`src/rtl/forward_unit.sv`:
```
// Operand-forwarding and load-use hazard controller for the 5-stage MIPS pipeline.
// Optional load-use stall counter is built when FWD_STALL_CNT_EN is defined.
module forward_unit (
  input  logic        clk,
  input  logic        rst,
  input  logic        id_valid,
  input  logic [4:0]  id_rs,
  input  logic [4:0]  id_rt,
  input  logic        id_use_imm,
  input  logic [4:0]  id_dst,
  input  logic        id_we,
  input  logic        id_load,
  input  logic        hold,
  input  logic        flush,
  output logic [1:0]  fwd_a_sel,
  output logic [1:0]  fwd_b_sel,
  output logic        ld_stall
`ifdef FWD_STALL_CNT_EN
  ,
  output logic [31:0] stall_count
`endif
);

  localparam logic [1:0] SEL_RF  = 2'b00;
  localparam logic [1:0] SEL_EX  = 2'b01;
  localparam logic [1:0] SEL_MEM = 2'b10;
  localparam logic [1:0] SEL_IMM = 2'b11;

  logic       r_ex_valid;
  logic [4:0] r_ex_dst;
  logic       r_ex_we;
  logic       r_ex_load;
  logic       r_mem_valid;
  logic [4:0] r_mem_dst;
  logic       r_mem_we;
  logic [1:0] r_fwd_a_sel;
  logic [1:0] r_fwd_b_sel;

  logic       w_ex_hit_a;
  logic       w_ex_hit_b;
  logic       w_mem_hit_a;
  logic       w_mem_hit_b;
  logic       w_ld_stall;
  logic       w_issue;
  logic [1:0] w_sel_a;
  logic [1:0] w_sel_b;

  // A producer matches a source when it is a live register writer of a nonzero index.
  function automatic logic f_match(input logic v, input logic we,
                                   input logic [4:0] dst, input logic [4:0] src);
    return v & we & (dst == src) & (src != 5'd0);
  endfunction

  // Producer hit detection against both ID source operands.
  always_comb begin
    w_ex_hit_a  = f_match(r_ex_valid, r_ex_we, r_ex_dst, id_rs);
    w_ex_hit_b  = f_match(r_ex_valid, r_ex_we, r_ex_dst, id_rt);
    w_mem_hit_a = f_match(r_mem_valid, r_mem_we, r_mem_dst, id_rs);
    w_mem_hit_b = f_match(r_mem_valid, r_mem_we, r_mem_dst, id_rt);
  end

  // Load-use hazard: a flush already discards the consumer, so it suppresses the stall.
  always_comb begin
    w_ld_stall = ~flush & id_valid & r_ex_valid & r_ex_load & r_ex_we &
                 (r_ex_dst != 5'd0) &
                 ((r_ex_dst == id_rs) | ((r_ex_dst == id_rt) & ~id_use_imm));
    w_issue    = id_valid & ~flush & ~w_ld_stall;
  end

  // Operand A select: nearer producer wins.
  always_comb begin
    w_sel_a = SEL_RF;
    if (w_ex_hit_a) begin
      w_sel_a = SEL_EX;
    end else if (w_mem_hit_a) begin
      w_sel_a = SEL_MEM;
    end else begin
      w_sel_a = SEL_RF;
    end
  end

  // Operand B select: immediate overrides any register dependency.
  always_comb begin
    w_sel_b = SEL_RF;
    if (id_use_imm) begin
      w_sel_b = SEL_IMM;
    end else if (w_ex_hit_b) begin
      w_sel_b = SEL_EX;
    end else if (w_mem_hit_b) begin
      w_sel_b = SEL_MEM;
    end else begin
      w_sel_b = SEL_RF;
    end
  end

  // Shadow pipeline and registered selects; non-issuing cycles load a bubble into EX.
  always_ff @(posedge clk) begin
    if (rst) begin
      r_ex_valid  <= 1'b0;
      r_ex_dst    <= 5'd0;
      r_ex_we     <= 1'b0;
      r_ex_load   <= 1'b0;
      r_mem_valid <= 1'b0;
      r_mem_dst   <= 5'd0;
      r_mem_we    <= 1'b0;
      r_fwd_a_sel <= SEL_RF;
      r_fwd_b_sel <= SEL_RF;
    end else if (!hold) begin
      r_mem_valid <= r_ex_valid;
      r_mem_dst   <= r_ex_dst;
      r_mem_we    <= r_ex_we;
      r_ex_valid  <= w_issue;
      r_ex_dst    <= id_dst;
      r_ex_we     <= id_we;
      r_ex_load   <= id_load;
      r_fwd_a_sel <= w_issue ? w_sel_a : SEL_RF;
      r_fwd_b_sel <= w_issue ? w_sel_b : SEL_RF;
    end
  end

`ifdef FWD_STALL_CNT_EN
  logic [31:0] r_stall_cnt;

  // Stall-cycle counter, frozen by hold and wrapping naturally.
  always_ff @(posedge clk) begin
    if (rst) begin
      r_stall_cnt <= 32'd0;
    end else if (!hold && w_ld_stall) begin
      r_stall_cnt <= r_stall_cnt + 32'd1;
    end
  end

  assign stall_count = r_stall_cnt;
`endif

  assign fwd_a_sel = r_fwd_a_sel;
  assign fwd_b_sel = r_fwd_b_sel;
  assign ld_stall  = w_ld_stall;

endmodule

```
`config.mk`:
```
export PLATFORM = asap7
export DESIGN_NAME = forward_unit
export DESIGN_NICKNAME = d
export VERILOG_FILES = /design/src/rtl/forward_unit.sv
export SDC_FILE = /design/constraint.sdc
export NUM_CORES = 1
export LEC_CHECK = 0
export BUFFER_PORTS_ARGS = -buffer_cell BUFx2_ASAP7_75t_R
export CORE_MARGIN = 1
export CORE_UTILIZATION = 40
export CORNER = BC
export CTS_BUF_LIST = BUFx4_ASAP7_75t_R BUFx8_ASAP7_75t_R
export DETAILED_ROUTE_END_ITERATION = 7
export GPL_TIMING_DRIVEN = 0
export PLACE_DENSITY = 0.65
export SLEW_MARGIN = 20
export SYNTH_ARGS = -nofsm -noshare
export SYNTH_HDL_FRONTEND = slang
export SYNTH_SLANG_ARGS = --single-unit
```
`constraint.sdc`:
```
# times in ps, capacitances in fF
create_clock -name clk -period 190 [get_ports clk]
set_input_delay 9.5 -clock clk [delete_from_list [all_inputs] [get_ports clk]]
set_output_delay 9.5 -clock clk [all_outputs]
set_load 0.5 [all_outputs]
```
==> flow_metrics.tcl, run 1 <==
set metrics [dict create \
    reg2reg_slack_ps 10 \
    cts_max_level 1 \
    port_buffers 26 \
    setup_viol 1 \
    path_clk_slew_ps 17 \
    grt_usage 0.06188 \
    worstPathArrival_ps 188 \
    synthTopCellsByCount "19 x DFFHQNx1, 16 x INVx1, 16 x NAND2x1, 14 x OA211x2" \
    synth_cell_type_count 24 \
    yosys.area.top_type_share 0.3470 \
    synth_seq_cells 19 \
    min_period_ps 197.5 \
    swShare 0.2581 \
    setup_ws_ps -7.523 \
    place_area_um2 19.20 \
    syn2layout_area_growth_pct 31.05 \
    chipWidth_um 8.317 \
    power_density_nw_per_um2 16970 \
    synth_top_cell_by_area "DFFHQNx1" \
    fin_setup_tns_ps -7.523 \
    die_y_um 8.317 \
    cts_buffer_depth 2 \
    intPower_uw 263.5 \
    status "finished, violations left" \
    wl_um 324 \
    drt_first_pass_iters 2 \
    peakVddDrop_mv 4.685 \
    synth_nets 141 \
    ys_warn_count 1 \
    violations "negative setup slack" \
    drv_slew 0 \
    core_area_um2 38.90 \
    start_util 0.4104 \
    antennaDiodeCount 0 \
    switching_power_uw 91.64 \
    grt_pass1_wl_um 537 \
    fin_crit_sh 1.040 \
    cts_root_buf "BUFx4" \
    tightest_slew_ps 41.15 \
    gp_congestion 0.4749 \
    start_kind "flop" \
    async_reset_ff_frac 0 \
    skew_ps 1.995 \
    ys_seq_area_frac 0.3470 \
    crit_type "flop to output pin" \
    insertion_delay_ps 39 \
    hp-start "rst" \
    cts_sinks 19 \
    p_comb_frac 0.237 \
    synth_area_per_cell_um2 0.1353 \
    layout-drive-gt1-share 0.5460 \
    timing.rr.start "r_ex_dst[1]" \
    hold_end "fwd_b_sel[0]" \
    io_pins 28 \
    grt_max_degree 11 \
    design_area_um2 20.92 \
    r2r_cells 5 \
    dr.max_layer_used "M5" \
    clkPwrFrac 0.278 \
    power_frac_seq 0.485 \
    finalHoldViolCount 0 \
    wirelength_m2_um 124 \
    syn_area_um2 15.97 \
    crit_fanout 4 \
    drv_cap 0 \
    nNetsFinal 187 \
    power.leakage_uw 0.01320 \
    hold_path.class "input pin to flop" \
    rows 23 \
    avgRoutedWirePerCell_um 1.550 \
    wl_m4_um 33 \
    grt_setup_unrepaired "true" \
    yosys-top-cells-area "DFFHQNx1 35%, OA211x2 10%, XNOR2x1 9.9%, XOR2x2 9.0%, NAND2x1 8.8%" \
    slew-limit-headroom 0.8714 \
    via_per_inst 5.837 \
    drc 0 \
    cts_tree "built" \
    synthCells 118 \
    hold_path_depth 4 \
    cts_buffers 3 \
    whs_ps 0.1039 \
    drtAntennaViolNets 0 \
    wl_m3_um 152 \
    dieArea_um2 69.17 \
    drtIter0Drc 31 \
    grt_pass1_vias 1234 \
    rr_endpoint "fwd_a_sel[0]" \
    yosysMostFrequentCell "DFFHQNx1" \
    cp.required_ps 181 \
    overflow 0 \
    ys.flop_type "DFFHQNx1" \
    vias 1220 \
    end_kind "output pin" \
    dp_hpwl_um 259.5 \
    clock.fmax_mhz 5063 \
]
-- per-layer routing --
layer	vias to the layer above	GRT usage
M2	657	0.1314
M6	0	0
M7	-	0
M1	485	-
M4	13	0.02561
M3	65	0.1203
M5	0	0.02562
-- cell usage in the layout, fill, tap and decap left out, types with 3 or more instances in the layout --
master    Yosys  routed
BUFx2         6      41
INVx1        16      16
NAND2x1      16      16
OA211x2      14      14
DFFHQNx1     19      14
XNOR2x1       9       9
XOR2x2        9       9
BUFx3         0       5
DFFHQNx2      0       5
OA21x2        4       4
BUFx4         0       4
OR5x1         3       3
AND5x1        3       3
NOR2x1        3       3
-- cell families (layout without fill, tap and decap cells) --
family	Yosys count	count (layout)	synth area share
AO/OA/AOI/OAI	24	24	0.1790
XOR/XNOR	19	19	0.1991
buffers and inverters	22	67	0.07123
flip-flops	19	19	0.3470
AND/OR/NAND/NOR	34	34	0.2037
-- layout make-up --
class	instances	area (um^2)
clock buffers	4	0.4082
fillers	200	17.98
repair buffers	41	3.135
multi-input cells	77	9.287
plain buffers	6	0.4374
well taps	46	1.341
flip-flops and latches	19	5.613
inverters	16	0.6998
-- metrics by stage --
stage                     setup WS (ps)  instances  power, uW    util
final                            -7.523        209      355.1  0.5379
after global routing             -10.60        209      363.3  0.5379
after CTS                        -8.938        209      355.3  0.5379
after detailed placement         -2.236        190      251.8  0.4936
after global placement          -0.5301        190      250.7  0.4936
after floorplan                   7.733        118      230.6       -
-- power by group through the flow --
stage	Clock, uW	Sequential (uW)	Combinational (uW)
6_report	98.7	172	84.2
5_1_grt	103	173	87.7
4_1_cts	98.4	172	84.6
3_5_place_dp	0	177	74.6
3_3_place_gp	0	177	73.6
2_1_floorplan	0	175	55.5
-- worst max path at each step --
stage,start,to,cells after the start
after floorplan,r_ex_dst[1],fwd_a_sel[0],5
after global placement,r_ex_dst[1],fwd_a_sel[0],5
after detailed placement,r_ex_dst[1],fwd_a_sel[0],5
after CTS,r_ex_dst[2],ld_stall,5
after global routing,r_ex_dst[1],ld_stall,5
final,r_ex_dst[1],ld_stall,5
-- registers in the layout, summed over array words and instances (netlist names) --
register and cells:
r_mem_we 1, r_mem_dst 5, r_ex_we 1, r_mem_valid 1
fwd_b_sel 2, r_ex_valid 1, r_ex_dst 5, r_ex_load 1
fwd_a_sel 2
-- worst max-delay path, stage by stage, from the launching register on --
cell	delay (ps)
DFFHQNx2	54
XNOR2x1	19
OR5x1	36
OA21x2	20
NOR2x1	7
BUFx3	12
-- repair_timing --
item,in CTS,in global routing
hold buffers,10,0
endpoints found under the setup margin,1,1
hold endpoints to repair,9,0
cloned,0,0
setup buffers,5,0
pin swaps,4,2
resized for setup,6,0
No activity file was read; power rests on OpenSTA's default activity.
==> run 2: changes to the inputs <==
Settings changed: RECOVER_POWER set to 50, SLEW_MARGIN 20 to 0.
==> run 2 against run 1 <==
Compared with the run above:
- the flow still finishes with violations (negative setup slack)
- non-clock buffer count did not move
- sequential power barely moved
- worst setup slack improved by 0.054 ps
- sequential share of layout area barely moved
- critical endpoint unchanged
==> flow_metrics.tcl, run 2 (synthesized netlist as in run 1, its figures left out) <==
set metrics [dict create \
    grt_usage 0.06188 \
    intPower_uw 263.2 \
    clkPwrFrac 0.278 \
    antennaDiodeCount 0 \
    drt_first_pass_iters 2 \
    grt_max_degree 11 \
    path_cells "XNOR2x1 > OR5x1 > OA21x2 > NOR2x1 > BUFx3" \
    critPathLaunch "r_ex_dst[1]" \
    clock.fmax_mhz 5064 \
    swShare 0.2579 \
    gp_congestion 0.4749 \
    slowest_stage "DFFHQNx2" \
    place_area_um2 19.20 \
    crit_fanout 4 \
    cts_max_level 1 \
    hp-start "rst" \
    grt_pass1_wl_um 537 \
    drv_slew 0 \
    drtIter0Drc 31 \
    dieArea_um2 69.17 \
    dp_hpwl_um 259.5 \
    tightest_slew_ps 41.15 \
    io_pins 28 \
    chipWidth_um 8.317 \
    hold_path.class "input pin to flop" \
    final_util 0.5375 \
    p_total_uw 354.7 \
    critPathBufInv 1 \
    wl_m3_um 151 \
    min_period_ps 197.5 \
    overflow 0 \
    insertion_delay_ps 39 \
    slew-limit-headroom 0.8714 \
    drtAntennaViolNets 0 \
    violations "negative setup slack" \
    power_frac_seq 0.485 \
    power.leakage_uw 0.01317 \
    port_buffers 26 \
    wirelength_m2_um 124 \
    switching_power_uw 91.47 \
    worstPathArrival_ps 188 \
    end_kind "output pin" \
    cts_buffer_depth 2 \
    finalHoldViolCount 0 \
    layout_common_cells "42 x BUFx2, 16 x INVx1, 16 x NAND2x1, 14 x OA211x2, 14 x DFFHQNx1" \
    crit_type "flop to output pin" \
    cp.required_ps 181 \
    nNetsFinal 187 \
    start_util 0.4104 \
    start_kind "flop" \
    syn2layout_area_growth_pct 30.96 \
    cts_root_buf "BUFx4" \
    via_per_inst 5.828 \
    timing.rr.start "r_ex_dst[1]" \
    fin_setup_tns_ps -7.469 \
    instances_no_fill 209 \
    skew_ps 1.997 \
    setup_viol 1 \
    critical_path.top_delay_family "flip-flops" \
    setup_ws_ps -7.469 \
    wl_um 324 \
    vias 1218 \
    peakVddDrop_mv 4.684 \
    reg_top3 "r_ex_dst: 5 flops, r_mem_dst: 5 flops" \
    grt_pass1_vias 1234 \
    core_area_um2 38.90 \
    dp_cells 190 \
    cts_tree "built" \
    fin_crit_sh 1.039 \
    cts_sinks 19 \
    die_y_um 8.317 \
    layout-drive-gt1-share 0.5460 \
    avgRoutedWirePerCell_um 1.550 \
    max_stage_delay_ps 54 \
    layout_commonest_cell "BUFx2" \
    drc 0 \
    power_density_nw_per_um2 16970 \
    status "finished, violations left" \
    p_comb_frac 0.237 \
    rows 23 \
    drv_cap 0 \
    path_clk_slew_ps 17 \
    cts_buffers 3 \
    grt_setup_unrepaired "true" \
    design_area_um2 20.91 \
    dr.max_layer_used "M5" \
    wl_m4_um 33 \
]
==> run 2: changes by cell type in the layout (fill, tap and decap cells not counted) <==
cell   delta
BUFx3     -1
BUFx2     +1
==> run 2: layer usage <==
metal	global-route usage	vias up
M1	-	485
M2	0.1314	653
M3	0.1203	66
M4	0.02561	14
M5	0.02562	0
M6	0	0
M7	0	-
==> run 2: worst paths after layout <==
check	slack, ps	to	cells past startpoint
worst max-delay path	-7	ld_stall	5
worst min register to register	48	fwd_a_sel[1]	2
worst max register to register	10	fwd_a_sel[0]	5
worst min-delay path	0.1	fwd_b_sel[0]	4
==> run 2: power by group through the flow <==
stage | logic, uW | registers (uW) | clock network (uW)
floorplan | 55.5 | 175 | 0
global placement | 73.6 | 177 | 0
detailed placement | 74.6 | 177 | 0
CTS | 84.6 | 172 | 98.4
global route | 87.5 | 173 | 103
finish | 84.0 | 172 | 98.6
==> run 2: per-stage QoR <==
| step | hold slack (ps) | setup slack, ps |
|---|---|---|
| global route | 0.7599 | -10.60 |
| global placement | 30.05 | -0.5301 |
| finish | 0.1427 | -7.469 |
| floorplan | 16.36 | 7.733 |
| detailed placement | 30.72 | -2.236 |
| CTS | 0.1767 | -8.938 |
==> run 2: layout make-up <==
class	count	area [um^2]
fillers	201	17.99
multi-input cells	77	9.287
flip-flops and latches	19	5.613
repair buffers	41	3.120
well taps	46	1.341
inverters	16	0.6998
plain buffers	6	0.4374
clock buffers	4	0.4082
==> run 2: tightest hold or removal path: cells and delay by family <==
kind | cells | cell delay (ps)
compound gates | 2 | 18
buf+inv | 2 | 23
==> run 2: timing repair <==
item	in CTS	in global routing
setup endpoints to repair	1	1
setup buffers	5	0
gates cloned	0	0
resized for setup	6	0
hold buffers	10	0
endpoints found under the hold margin	9	0
pin swaps	4	2
==> run 3: changes to the inputs <==
Settings changed: CORE_ASPECT_RATIO set to 1.25.
==> run 3 against run 2 <==
Compared with the run above:
- the flow still finishes with violations (negative setup slack)
- die area is 0.23% higher
- sequential share of layout area shrank 0.38 points
- non-clock buffer count grew 2
- flip-flop and latch count is the same
- final cell count up 2.9%
- worst setup slack worse by 0.27 ps
- clock-buffer cell count unchanged
- cell area rose by 0.91%
- global-route usage barely moved
- critical path type unchanged
- largest cell class unchanged
- highest routed layer unchanged
==> flow_metrics.tcl, run 3 (synthesized netlist as in run 1, its figures left out) <==
set metrics [dict create \
    timing.rr.start "r_ex_dst[1]" \
    antennaDiodeCount 0 \
    intPower_uw 263.0 \
    drt_first_pass_iters 2 \
    grt_max_degree 11 \
    crit_fanout 5 \
    nNetsFinal 189 \
    worstPathArrival_ps 188 \
    dp_cells 194 \
    cts_max_level 1 \
    drv_cap 0 \
    p_comb_frac 0.240 \
    overflow 0 \
    status "finished, violations left" \
    skew_ps 1.774 \
    swShare 0.2576 \
    power_frac_seq 0.484 \
    die_y_um 9.063 \
    critPathLaunch "r_ex_dst[1]" \
    slowest_stage "DFFHQNx2" \
    io_pins 28 \
    r2r_cells 6 \
    slew-limit-headroom 0.8703 \
    path_clk_slew_ps 16 \
    setup_viol 1 \
    chipWidth_um 7.650 \
    crit_cells 5 \
    clock.fmax_mhz 5057 \
    clkPwrFrac 0.276 \
    start_kind "flop" \
    seqCellArea_um2 5.584 \
    violations "negative setup slack" \
    port_buffers 26 \
    tightest_slew_ps 41.50 \
    drtIter0Drc 13 \
    fill_cells 203 \
    endpoint "ld_stall" \
    cp.required_ps 181 \
    cts_sinks 19 \
    finalHoldViolCount 0 \
    grt_usage 0.06205 \
    max_stage_delay_ps 54 \
    reg2reg_slack_ps 2 \
    drc 0 \
    switching_power_uw 91.27 \
    grt_pass1_wl_um 542 \
    cts_buffers 3 \
    hold_path.class "input pin to flop" \
    dieArea_um2 69.33 \
    whs_ps 1.211 \
    core_area_um2 37.91 \
    design_area_um2 21.10 \
    dp_hpwl_um 255.1 \
    wirelength_m2_um 111 \
    peakVddDrop_mv 6.750 \
    wl_m3_um 167 \
    critPathBufInv 1 \
    power_density_nw_per_um2 16790 \
    layout_common_cells "43 x BUFx2, 16 x INVx1, 16 x NAND2x1, 16 x DFFHQNx1, 14 x OA211x2" \
    cts_root_buf "BUFx4" \
    reg_top3 "r_ex_dst: 5 flops, r_mem_dst: 5 flops" \
    drv_slew 0 \
    avgRoutedWirePerCell_um 1.502 \
    via_per_inst 5.712 \
    place_area_um2 19.32 \
    rows 25 \
    insertion_delay_ps 38 \
    cts_buffer_depth 2 \
    layout_commonest_cell "BUFx2" \
    wl_um 323 \
    min_period_ps 197.7 \
    fin_setup_tns_ps -7.739 \
    wl_m4_um 23 \
    rr_endpoint "fwd_b_sel[1]" \
    power.leakage_uw 0.01313 \
    vias 1228 \
    instances_no_fill 215 \
    grt_pass1_vias 1268 \
    cts_tree "built" \
    crit_type "flop to output pin" \
    gp_congestion 0.4819 \
    multi_input_area_um2 9.287 \
    grt_setup_unrepaired "true" \
    critical_path.top_delay_family "flip-flops" \
    path_cells "XNOR2x1 > OR5x1 > OA21x2 > NOR2x1 > BUFx3" \
    fin_crit_sh 1.041 \
    syn2layout_area_growth_pct 32.15 \
    drtAntennaViolNets 0 \
    end_kind "output pin" \
    layout-drive-gt1-share 0.5394 \
    setup_ws_ps -7.739 \
    start_util 0.4212 \
]
## run 3: cell type report
class / instances / area share
Timing Repair Buffer: 43 / 0.1527
Tap cell: 50 / 0.06911
Multi-Input combinational cell: 77 / 0.4402
Buffer: 6 / 0.02073
Clock buffer: 4 / 0.01935
Inverter: 16 / 0.03317
Sequential cell: 19 / 0.2647
## run 3: repair_timing
| item | 4_1_cts | 5_1_grt |
|---|---|---|
| pin swaps | 2 | 5 |
| gates cloned | 0 | 0 |
| gates resized for setup | 5 | 2 |
| hold buffers | 12 | 0 |
| setup endpoints to repair | 1 | 3 |
| endpoints found under the hold margin | 9 | 0 |
| setup buffers | 5 | 0 |
## run 3: power groups by stage
stage                     Clock, uW  Combinational [uW]  Sequential [uW]
final                          97.7                85.0              172
after global routing            103                88.5              172
after CTS                      99.6                85.2              172
after detailed placement          0                75.0              177
after global placement            0                74.0              177
after floorplan                   0                55.5              175
## run 3: worst min-delay path by stage
| stage | start | endpoint | cells past startpoint |
|---|---|---|---|
| floorplan | rst | fwd_b_sel[0] | 2 |
| global route | id_we | r_ex_we | 3 |
| finish | id_dst[4] | r_ex_dst[4] | 3 |
| global placement | rst | fwd_b_sel[0] | 3 |
| detailed placement | rst | fwd_b_sel[0] | 3 |
| CTS | id_we | r_ex_we | 3 |
## run 3: routing by layer
| metal | part of all wire | global-route usage | vias up |
|---|---|---|---|
| M5 | 0.062 | 0.02910 | 0 |
| M2 | 0.34 | 0.1161 | 656 |
| M1 | - | - | 486 |
| M4 | 0.071 | 0.01908 | 21 |
| M7 | 0 | 0 | - |
| M6 | 0 | 0 | 0 |
| M3 | 0.52 | 0.1352 | 65 |
## run 3: per-stage QoR
stage	total power (uW)	setup WS [ps]	util
6_report	354.2	-7.739	0.5565
5_1_grt	363.7	-11.58	0.5565
4_1_cts	356.8	-7.762	0.5569
3_5_place_dp	251.9	0.2321	0.5096
3_3_place_gp	250.9	0.8689	0.5096
2_1_floorplan	230.6	7.733	-
## run 3: worst register-to-register path, stage by stage (launching register included)
cell and delay, ps:
DFFHQNx2 54, XNOR2x1 19, OR5x1 36, OR4x1 32
AO21x1 19, AO31x2 15, BUFx3 11
